===== config.mk =====
export PLATFORM = ihp-sg13g2
export DESIGN_NAME = rob_recovery_ctrl
export DESIGN_NICKNAME = d
export VERILOG_FILES = /design/src/rtl/rob_recovery_ctrl_pkg.sv /design/src/rtl/rob_recovery_ctrl_age_cmp.sv /design/src/rtl/rob_recovery_ctrl.sv
export SDC_FILE = /design/constraint.sdc
export NUM_CORES = 1
export LEC_CHECK = 0
export ABC_AREA = 0
export BUFFER_PORTS_ARGS = -buffer_cell sg13g2_buf_2
export CAP_MARGIN = 5
export CELL_PAD_IN_SITES_DETAIL_PLACEMENT = 0
export CELL_PAD_IN_SITES_GLOBAL_PLACEMENT = 1
export CORE_UTILIZATION = 36
export DETAILED_ROUTE_END_ITERATION = 8
export HOLD_SLACK_MARGIN = 0.05
export PLACE_DENSITY_LB_ADDON = 0.1
export SLEW_MARGIN = 20
export SYNTH_ARGS = -nofsm -noshare
export SYNTH_HDL_FRONTEND = slang
export SYNTH_SLANG_ARGS = --single-unit

===== constraint.sdc =====
create_clock -name clock -period 2.2 [get_ports clock]
set_input_delay 0 -clock clock [delete_from_list [all_inputs] [get_ports clock]]
set_output_delay 0 -clock clock [all_outputs]
set_load 0.005 [all_outputs]

===== src/rtl/rob_recovery_ctrl_pkg.sv =====
// rob_recovery_ctrl_pkg: shared types and age helper for the ROB recovery controller
package rob_recovery_ctrl_pkg;
  localparam int ROB_SZ = 8;
  localparam int IDX_W  = $clog2(ROB_SZ);
  typedef logic [IDX_W-1:0] rob_idx_t;
  typedef enum logic [1:0] {RR_IDLE, RR_WALK, RR_UNDO} rr_state_e;
  function automatic rob_idx_t rob_age(rob_idx_t idx, rob_idx_t head);
    return idx - head;
  endfunction
endpackage


===== src/rtl/rob_recovery_ctrl_age_cmp.sv =====
// rob_age_cmp: older_a is high when index a is strictly older than index b relative to head
module rob_age_cmp
  import rob_recovery_ctrl_pkg::*;
(
  input  logic [IDX_W-1:0] a,
  input  logic [IDX_W-1:0] b,
  input  logic [IDX_W-1:0] head,
  output logic             older_a
);
  assign older_a = rob_age(a, head) < rob_age(b, head);
endmodule


===== src/rtl/rob_recovery_ctrl.sv =====
// rob_recovery_ctrl: grants head retirement and walks the ROB youngest-to-branch on mispredict
// Ports: clock/reset (async, active-high); mispredict_valid/index, rob_head/tail/full, head_done in;
// walk_idx out with walk_rd/T/Told read back; move_head, fl_en/fl_preg, map_en/map_areg/map_preg,
// undo/undo_index, dispatch_stall, busy out. ROB_RECOVERY_STATS_EN adds squash_cnt/recovery_cnt.
module rob_recovery_ctrl
  import rob_recovery_ctrl_pkg::*;
#(
  parameter int AREG_W = 5,
  parameter int PREG_W = 6
) (
  input  logic              clock,
  input  logic              reset,
  input  logic              mispredict_valid,
  input  logic [IDX_W-1:0]  mispredict_index,
  input  logic [IDX_W-1:0]  rob_head,
  input  logic [IDX_W-1:0]  rob_tail,
  input  logic              rob_full,
  input  logic              head_done,
  output logic [IDX_W-1:0]  walk_idx,
  input  logic [AREG_W-1:0] walk_rd,
  input  logic [PREG_W-1:0] walk_T,
  input  logic [PREG_W-1:0] walk_Told,
  output logic              move_head,
  output logic              fl_en,
  output logic [PREG_W-1:0] fl_preg,
  output logic              map_en,
  output logic [AREG_W-1:0] map_areg,
  output logic [PREG_W-1:0] map_preg,
  output logic              undo,
  output logic [IDX_W-1:0]  undo_index,
  output logic              dispatch_stall,
`ifdef ROB_RECOVERY_STATS_EN
  output logic              busy,
  output logic [15:0]       squash_cnt,
  output logic [15:0]       recovery_cnt
`else
  output logic              busy
`endif
);
  rr_state_e state_q, state_d;
  rob_idx_t  ptr_q, ptr_d, tgt_q, tgt_d, ptr_m1, tail_m1;
  logic      newer, empty, squash;
  assign ptr_m1  = ptr_q - 1'b1;
  assign tail_m1 = rob_tail - 1'b1;
  assign empty   = rob_head == rob_tail && !rob_full;
  rob_age_cmp u_cmp (.a(mispredict_index), .b(tgt_q), .head(rob_head), .older_a(newer));
  always_comb begin
    state_d = state_q;
    ptr_d   = ptr_q;
    tgt_d   = tgt_q;
    if (state_q == RR_IDLE && mispredict_valid) begin
      tgt_d   = mispredict_index;
      ptr_d   = tail_m1;
      state_d = tail_m1 == mispredict_index ? RR_UNDO : RR_WALK;
    end else if (state_q == RR_WALK) begin
      // an older branch resolving mid-walk pulls the stop point further back
      tgt_d   = mispredict_valid && newer ? mispredict_index : tgt_q;
      ptr_d   = ptr_m1;
      state_d = rob_age(ptr_m1, rob_head) <= rob_age(tgt_d, rob_head) ? RR_UNDO : RR_WALK;
    end else if (state_q == RR_UNDO) begin
      state_d = RR_IDLE;
    end
  end
  always_ff @(posedge clock or posedge reset) begin
    if (reset) begin
      state_q <= RR_IDLE;
      ptr_q   <= '0;
      tgt_q   <= '0;
    end else begin
      state_q <= state_d;
      ptr_q   <= ptr_d;
      tgt_q   <= tgt_d;
    end
  end
  // entries writing r0 own no physical register, so they are walked without writes
  assign squash         = state_q == RR_WALK && walk_rd != '0;
  assign walk_idx       = ptr_q;
  assign move_head      = state_q == RR_IDLE && head_done && !empty && !mispredict_valid;
  assign fl_en          = squash;
  assign map_en         = squash;
  assign fl_preg        = squash ? walk_T : '0;
  assign map_areg       = squash ? walk_rd : '0;
  assign map_preg       = squash ? walk_Told : '0;
  assign undo           = state_q == RR_UNDO;
  assign undo_index     = undo ? tgt_q : '0;
  assign dispatch_stall = state_q != RR_IDLE;
  assign busy           = state_q != RR_IDLE;
`ifdef ROB_RECOVERY_STATS_EN
  logic [15:0] squash_cnt_q, squash_cnt_d, recovery_cnt_q, recovery_cnt_d;
  always_comb begin
    squash_cnt_d   = squash_cnt_q + {15'd0, state_q == RR_WALK && squash_cnt_q != 16'hFFFF};
    recovery_cnt_d = recovery_cnt_q + {15'd0, state_q == RR_UNDO && recovery_cnt_q != 16'hFFFF};
  end
  always_ff @(posedge clock or posedge reset) begin
    if (reset) begin
      squash_cnt_q   <= '0;
      recovery_cnt_q <= '0;
    end else begin
      squash_cnt_q   <= squash_cnt_d;
      recovery_cnt_q <= recovery_cnt_d;
    end
  end
  assign squash_cnt   = squash_cnt_q;
  assign recovery_cnt = recovery_cnt_q;
`endif
endmodule

==> results of run 1 <==
## registers in the layout, summed over array words and instances (netlist names)
signal	cells
tgt_q	3
state_q	2
walk_idx	3
## cells in the mapped netlist (3+ instances only)
cell type  count
nand3_1        5
nor4_1         5
a21oi_1        7
nor2_1        14
buf_1          3
buf_8          4
nor2b_1        6
a221oi_1       9
dfrbpq_1       8
a22oi_1        6
nand2_1       10
and2_1        24
inv_1         13
xor2_1         8
xnor2_1        5
a21o_1         3
o21ai_1       13
## per-stage QoR
step	cells	instance area, µm²	hold WS, ns	util
after CTS	227	2555	0.08038	0.4750
after detailed placement	224	2511	0.1887	0.4669
final	227	2555	0.08512	0.4750
after global placement	224	2511	0.1887	0.4669
after floorplan	165	2056	0.03045	-
after global routing	227	2555	0.08487	0.4750
## how the worst max path moves through the flow
stage            endpoint     start  cells after the start  slack [ns]
4_1_cts        state_q[1]  tgt_q[0]                     11        0.27
2_1_floorplan  state_q[1]  tgt_q[0]                     11        0.45
6_report       state_q[1]  tgt_q[0]                     11        0.27
3_5_place_dp   state_q[1]  tgt_q[0]                     11        0.29
3_3_place_gp   state_q[1]  tgt_q[0]                     11        0.39
5_1_grt        state_q[1]  tgt_q[0]                     11        0.09
## worst reg2reg max path, stage by stage (launching register included)
cell and delay (ns):
dfrbpq_1 0.26, nand2b_2 0.15, a21oi_1 0.04, a221oi_1 0.16, a221oi_1 0.13, o21ai_1 0.14, buf_1 0.18, a22oi_1 0.15
a221oi_1 0.22, xnor2_1 0.16, o21ai_1 0.11, nand4_1 0.11
## area by class of cell
cell class                      count  area (µm²)  area share
Clock buffer                        3       43.55     0.01705
Multi-Input combinational cell    135        1448      0.5668
Sequential cell                     8       391.9      0.1534
Timing Repair Buffer               68       600.6      0.2351
Inverter                           13       70.76     0.02770
## per-layer routing
metal / GRT usage / share of wire
Metal5: 0 / 0
Metal4: 0 / 0.011
Metal3: 0.08862 / 0.39
Metal2: 0.1608 / 0.60
## cells by family after synthesis
| logic type | after synthesis | synth area share |
|---|---|---|
| flip-flops | 8 | 0.1907 |
| multiplexers | 4 | 0.04590 |
| XOR/XNOR | 13 | 0.09180 |
| AND/OR/NAND/NOR | 79 | 0.3575 |
| buffers and inverters | 22 | 0.1050 |
| AO/OA/AOI/OAI | 39 | 0.2091 |
## power groups by stage
stage | combinational (µW) | clock, µW | sequential [µW]
finish | 133 | 83.0 | 191
global route | 145 | 91.3 | 191
CTS | 133 | 85.4 | 191
detailed placement | 132 | 0 | 193
global placement | 127 | 0 | 192
floorplan | 105 | 0 | 192
==> impl_metrics.csv, run 1 <==
group,metric,value,unit
setup_path,reg2reg_from,"tgt_q[0]",
global_route,grt-ovfl-total,0,
timing,setup_viol,0,
synthesis,yosysSeqAreaShare,0.1907,
route,drt_iter0_drc,61,
route,routed_wirelength,5.383,mm
timing,rsz0062_at_grt,"no",
synthesis,ys_ff_latch,8,
route,wl_per_cell,23.71,µm
layout,layout_commonest_cell,"buf_2",
timing,finalMaxSlewViolations,0,
route,vias_per_cell,5.846,
status,outcome,"finished clean",
clock_network,clockBufferDepth,2,
pwr,peakVddDrop,1.233,mV
setup_path,crit_fanout,8,
worst_hold_path,hold_path.class,"in -> reg",
die,die_w,110.6,µm
clock_network,clkTransAtPathRegs,0.04,ns
timing,clock.fmax,517.9,MHz
timing,tns,0,ns
setup_path,path_buf_inv,1,
clock_network,postCtsHoldBufs,0,
pwr,p_comb_frac,0.327,
die,num_rows,19,
placed_design,dp_hpwl,4.644,mm
setup_path,r2r_end,"state_q[1]",
pwr,cell_internal_pwr,299.7,µW
placed_design,globalplace.congestion,0.5097,
worst_hold_path,hold_start,"mispredict_index[2]",
setup_path,cp_top_family,"compound AO/OA/AOI/OAI gates",
route,drc,0,
route,postRouteAntennaNets,0,
pwr,total_power,406.6,µW
synthesis,synth_ff_type,"dfrbpq_1",
synthesis,netlist_instances,165,
clock_network,cts.sinks,8,
worst_hold_path,hold_path_depth,2,
timing,fin_crit_sh,0.8776,
clock_network,cts_tree,"done",
clock_network,numCtsBuffers,3,
layout,nets,260,
timing,drv_fanout,0,
synthesis,ys_warn_count,1,
global_route,grt_max_degree,9,
global_route,antenna_found_initial,0,
die,coreArea,5378,µm²
die,pin_count,60,
synthesis,synth_fp_nets,196,
synthesis,netlist_area,2056,µm²
timing,worstMarginPinSlew,0.2675,ns
route,drtPass1Iterations,4,
timing,worst_slack,0.2692,ns
pwr,pwr_density_cell,159.2,nW/µm²
pwr,power_switching,106.7,µW
global_route,grt_pass1_vias,1308,
route,wl_metal3,2.083,mm
setup_path,r2r_slack,0.27,ns
die,tap-cell-count,0,
global_route,grt_pass1_wl,8.323,mm
setup_path,start_kind,"flip-flop",
pwr,clkPwrFrac,0.204,
clock_network,cts_resized,0,
clock_network,cts_root_buf,"buf_4",
setup_path,worstSetupPathType,"reg -> reg",
die,die_h,110.6,µm
pwr,p_seq_frac,0.469,
synthesis,synth_area_leaders,"dfrbpq_1 19%, and2_1 11%, a221oi_1 6.4%",
setup_path,cp_common_cell,"a221oi_1",
pwr,swShare,0.2625,
setup_path,arrival,1.97,ns
clock_network,h-tree-depth,1,
setup_path,critical-path-slowest-cell,"dfrbpq_1",
pwr,p_leak,0.1856,µW
synthesis,yosys.cell_types.count,32,
layout,antennaDiodeCount,0,
route,wl_metal4,58,µm
synthesis,postSynthAreaPerCell,12.46,µm²
layout,area_growth,24.27,%
route,drt-metal2-wl,3.241,mm
synthesis,synth_top_area_frac,0.1907,
global_route,grt_use_total,0.05998,
die,start_util,0.3823,
clock_network,clk_latency,0.16,ns
layout,fill_cells,356,
clock_network,cts_setup_buffers,0,
worst_hold_path,min_to,"tgt_q[2]",
setup_path,reg2reg_depth,11,
setup_path,critPathCaptureType,"flip-flop",
timing,hold_viol_final,0,
placed_design,dp_slack,0.2867,ns
layout,drive_above_1_share,0.3084,
synthesis,synth_top_area_cell,"dfrbpq_1",
die,die-area,12220,µm²
timing,finalCriticalPeriod,1.931,ns
setup_path,max_stage_delay,0.26,ns
placed_design,numPortBuffers,59,
layout,final_cell_mix,"59 x buf_2, 24 x and2_1, 14 x nor2_1, 13 x inv_1, 13 x o21ai_1",
timing,relSlewSlack,0.8933,
setup_path,crit_chain,"nand2b_2 -> a21oi_1 -> a221oi_1 -> a221oi_1 -> o21ai_1 -> buf_1 -> a22oi_1 -> a221oi_1 -> xnor2_1 -> o21ai_1 -> nand4_1",
setup_path,worstPathRequired,2.24,ns
flow_run,drv_cap,0,
timing,fin_skew,0.003380,ns
route,vias,1327,
Power figures use the tool's default switching activity.
==> run 2, diff against run 1 <==
- PLACE_DENSITY: default -> 0.93
- PLACE_DENSITY_LB_ADDON: 0.1 -> default
==> run 2 against run 1 <==
Final cell count decreased by 0.44%. Clock skew decreased by 0.0028 ns. Via count decreased by 3.3%. Sequential power about the same. Largest cell class unchanged. First-iteration DRC count increased by 18%.
==> impl_metrics.csv, run 2 (synthesis results as in run 1) <==
group,metric,value,unit
setup_path,arrival,1.97,ns
route,wl_per_cell,22.86,µm
pwr,p_leak,0.1898,µW
layout,area_growth,23.92,%
pwr,p_comb_frac,0.325,
placed_design,globalplace.congestion,0.5478,
clock_network,clkTransAtPathRegs,0.03,ns
timing,fin_crit_sh,0.8787,
clock_network,cts.sinks,8,
clock_network,cts_tree,"done",
layout,final_cell_mix,"59 x buf_2, 24 x and2_1, 14 x nor2_1, 13 x inv_1, 13 x o21ai_1",
setup_path,crit_fanout,8,
clock_network,numCtsBuffers,3,
setup_path,start_kind,"flip-flop",
timing,drv_fanout,0,
worst_hold_path,hold_path.class,"in -> reg",
global_route,antenna_found_initial,0,
setup_path,worstPathRequired,2.23,ns
die,tap-cell-count,0,
route,drt_iter0_drc,72,
pwr,peakVddDrop,1.156,mV
placed_design,dp_slack,0.2898,ns
die,coreArea,5378,µm²
route,vias_per_cell,5.677,
layout,fill_cells,341,
timing,clock.fmax,517.3,MHz
timing,tns,0,ns
clock_network,postCtsHoldBufs,0,
global_route,grt-ovfl-total,0,
placed_design,dp_hpwl,4.429,mm
die,die_h,110.6,µm
timing,fin_skew,0.0005859,ns
layout,stdcell_count,226,
layout,antennaDiodeCount,0,
global_route,grt_pass1_vias,1342,
clock_network,cts_root_buf,"buf_4",
status,outcome,"finished clean",
route,drc,0,
global_route,grt_use_total,0.05897,
die,start_util,0.3823,
timing,finalCriticalPeriod,1.933,ns
setup_path,worstSetupPathType,"reg -> reg",
route,postRouteAntennaNets,0,
pwr,pwr_density_cell,157.9,nW/µm²
layout,nets,259,
clock_network,h-tree-depth,1,
route,routed_wirelength,5.166,mm
timing,setup_viol,0,
route,drt-metal2-wl,2.662,mm
route,vias,1283,
placed_design,numPortBuffers,59,
die,pin_count,60,
layout,layout_commonest_cell,"buf_2",
die,num_rows,19,
clock_network,clk_latency,0.16,ns
die,die_w,110.6,µm
route,drtPass1Iterations,4,
layout,final_util,0.4737,
timing,relSlewSlack,0.8955,
placed_design,place_inst,223,
pwr,swShare,0.2552,
clock_network,cts_resized,0,
clock_network,cts_setup_buffers,0,
route,wl_metal4,45,µm
setup_path,critPathCaptureType,"flip-flop",
clock_network,clockBufferDepth,2,
global_route,grt_max_degree,9,
pwr,clkPwrFrac,0.200,
timing,worstMarginPinSlew,0.2620,ns
pwr,power_switching,102.7,µW
die,die-area,12220,µm²
pwr,cell_internal_pwr,299.4,µW
pwr,p_seq_frac,0.475,
timing,rsz0062_at_grt,"no",
flow_run,drv_cap,0,
timing,finalMaxSlewViolations,0,
timing,worst_slack,0.2669,ns
layout,drive_above_1_share,0.3097,
route,wl_metal3,2.458,mm
global_route,grt_pass1_wl,8.294,mm
timing,hold_viol_final,0,
run 2: changes by cell type in the layout (fill, tap and decap cells not counted), sizes merged:
cell / before / now
buf: 71 / 70
run 2: cell type report:
type                    count  area, µm²  share of cell area
multi-input cells         135       1448              0.5684
repair buffers             67      593.3              0.2329
flip-flops and latches      8      391.9              0.1538
inverters                  13      70.76             0.02778
clock buffers               3      43.55             0.01709
run 2: power groups by stage:
| stage | Combinational (µW) | Clock [µW] | Sequential (µW) |
|---|---|---|---|
| 3_3_place_gp | 127 | 0 | 193 |
| 4_1_cts | 130 | 83.4 | 191 |
| 3_5_place_dp | 129 | 0 | 193 |
| 5_1_grt | 145 | 89.5 | 191 |
| 6_report | 131 | 80.6 | 191 |
| 2_1_floorplan | 105 | 0 | 192 |
run 2: per-layer routing:
| layer | part of all wire | track usage |
|---|---|---|
| Metal5 | 0 | 0 |
| Metal4 | 0.0087 | 0 |
| Metal3 | 0.48 | 0.1009 |
| Metal2 | 0.52 | 0.1395 |
run 2: per-stage QoR:
step	area, µm²	hold slack, ns	power [µW]
final	2547	0.08107	402.3
after global routing	2547	0.08262	426.2
after CTS	2547	0.07633	404.4
after detailed placement	2504	0.1872	321.9
after global placement	2504	0.1878	319.5
after floorplan	2056	0.03045	296.9
run 2: worst max-delay path: stages (launching register included):
cell and delay [ns]:
dfrbpq_1 0.27, nand2b_2 0.15, a21oi_1 0.04, a221oi_1 0.17, a221oi_1 0.13, o21ai_1 0.14, buf_1 0.19, a221oi_1 0.14
nor4_2 0.16, nand3b_1 0.18, o21ai_1 0.13, nand4_1 0.11
run 2: final timing paths:
check / startpoint / endpoint / slack, ns / cells past startpoint
setup / recovery: tgt_q[0] / state_q[1] / 0.27 / 11
hold / removal: mispredict_index[2] / tgt_q[2] / 0.08 / 2
setup reg to reg: tgt_q[0] / state_q[1] / 0.27 / 11
hold reg to reg: tgt_q[2] / tgt_q[2] / 0.35 / 1
max in group asynchronous: reset / walk_idx[1] / 1.94 / 2
min in group asynchronous: reset / state_q[0] / 0.24 / 2
==> run 3, diff against run 2 <==
- CORE_UTILIZATION: 36 -> 38
- PLACE_DENSITY: 0.93 -> 0.95
- clock period: 2.2 -> 2.3 ns (I/O delays scaled with it)
==> run 3 against run 2 <==
Critical path depth did not move. Utilization rose by 1.2 points. Final area did not move. Critical path type unchanged.
==> impl_metrics.csv, run 3 (synthesis results as in run 1) <==
group,metric,value,unit
setup_path,cp_common_cell,"a221oi_1",
route,vias,1299,
timing,hold_viol_final,0,
setup_path,r2r_end,"state_q[1]",
route,postRouteAntennaNets,0,
pwr,p_leak,0.1799,µW
setup_path,worstSetupPathType,"reg -> reg",
global_route,grt_pass1_vias,1273,
die,die_w,108.6,µm
placed_design,dp_hpwl,4.499,mm
clock_network,cts_tree,"done",
status,outcome,"finished clean",
route,drc,0,
layout,final_cell_mix,"59 x buf_2, 24 x and2_1, 14 x nor2_1, 13 x inv_1, 13 x o21ai_1",
die,coreArea,5240,µm²
clock_network,clk_latency,0.16,ns
placed_design,globalplace.congestion,0.5910,
worst_hold_path,hold_path.class,"in -> reg",
timing,fin_skew,0.002004,ns
setup_path,critPathCaptureType,"flip-flop",
setup_path,crit_fanout,8,
layout,layout_commonest_cell,"buf_2",
layout,antennaDiodeCount,0,
pwr,pwr_density_cell,150.6,nW/µm²
setup_path,max_stage_delay,0.27,ns
flow_run,drv_cap,0,
worst_hold_path,min_to,"tgt_q[2]",
timing,finalCriticalPeriod,1.945,ns
layout,drive_above_1_share,0.3097,
setup_path,critical-path-slowest-cell,"dfrbpq_1",
die,start_util,0.3923,
die,pin_count,60,
timing,hold-worst-slack,0.07985,ns
layout,fill_cells,331,
layout,area_growth,23.92,%
clock_network,cts_resized,0,
layout,nets,259,
global_route,grt_max_degree,9,
die,tap-cell-count,0,
clock_network,cts.sinks,8,
timing,tns,0,ns
timing,finalMaxSlewViolations,0,
worst_hold_path,hold_start,"mispredict_index[2]",
die,num_rows,19,
setup_path,worstPathRequired,2.33,ns
clock_network,h-tree-depth,1,
pwr,peakVddDrop,0.6312,mV
global_route,grt_use_total,0.06084,
setup_path,arrival,1.98,ns
die,die_h,108.6,µm
setup_path,reg2reg_from,"tgt_q[0]",
timing,worstMarginPinSlew,0.2710,ns
clock_network,cts_setup_buffers,0,
clock_network,numCtsBuffers,3,
route,vias_per_cell,5.748,
setup_path,reg2reg_depth,11,
placed_design,numPortBuffers,59,
setup_path,start_kind,"flip-flop",
route,wl_per_cell,22.77,µm
timing,relSlewSlack,0.8919,
global_route,antenna_found_initial,0,
timing,clock.fmax,514.3,MHz
clock_network,cts_root_buf,"buf_4",
setup_path,crit_chain,"nand2b_2 -> a21oi_1 -> a221oi_1 -> a221oi_1 -> o21ai_1 -> buf_1 -> a22oi_1 -> a221oi_1 -> xnor2_1 -> o21ai_1 -> nand4_1",
clock_network,clkTransAtPathRegs,0.03,ns
timing,fin_crit_sh,0.8454,
global_route,grt-ovfl-total,0,
timing,setup_viol,0,
clock_network,clockBufferDepth,2,
global_route,grt_pass1_wl,8.294,mm
setup_path,r2r_slack,0.36,ns
route,drt_iter0_drc,84,
route,routed_wirelength,5.146,mm
timing,drv_fanout,0,
worst_hold_path,hold_path_depth,2,
clock_network,postCtsHoldBufs,0,
timing,rsz0062_at_grt,"no",
die,die-area,11780,µm²
route,drtPass1Iterations,4,
==> run 3: worst max-delay path by stage <==
stage | start | cells after the start | to
after floorplan | tgt_q[0] | 11 | state_q[1]
after global placement | tgt_q[0] | 11 | state_q[1]
after detailed placement | tgt_q[0] | 11 | state_q[1]
after CTS | tgt_q[0] | 11 | state_q[1]
after global routing | tgt_q[0] | 11 | state_q[0]
final | tgt_q[0] | 11 | state_q[1]
==> run 3: critical path: cells and delay by family (launching register included) <==
kind / cells / cell delay [ns]
compound gates: 7 / 0.94
flops: 1 / 0.27
simple gates: 2 / 0.27
buf+inv: 1 / 0.19
xor+xnor: 1 / 0.15
==> run 3: final cells by class <==
cell class                      count  area, µm²  area share
Multi-Input combinational cell    135       1448      0.5684
Timing Repair Buffer               67      593.3      0.2329
Sequential cell                     8      391.9      0.1538
Inverter                           13      70.76     0.02778
Clock buffer                        3      43.55     0.01709
==> run 3: routing by layer <==
layer   routed length (µm)  up-vias  GRT usage
Metal1                   -      703          -
Metal2                2782      573     0.1545
Metal3                2313       23    0.09666
Metal4                  51        0          0
Metal5                   0        -          0
==> run 3: per-stage QoR <==
step                      instances  setup WS, ns  power (µW)  utilization  instance area (µm²)
after floorplan                 165        0.5457       284.0            -                 2056
after global placement          223        0.4970       305.6       0.4778                 2504
after detailed placement        223        0.3804       308.1       0.4778                 2504
after CTS                       226        0.3766       383.1       0.4862                 2547
after global routing            226        0.1990       404.4       0.4862                 2547
final                           226        0.3555       383.5       0.4862                 2547
==> run 3: where the power goes <==
part	switching (µW)	internal [µW]	total (µW)
sequential	2.75	180	183
combinational	66.4	59.0	125
clock	27.7	47.5	75.4
total	96.9	286	384
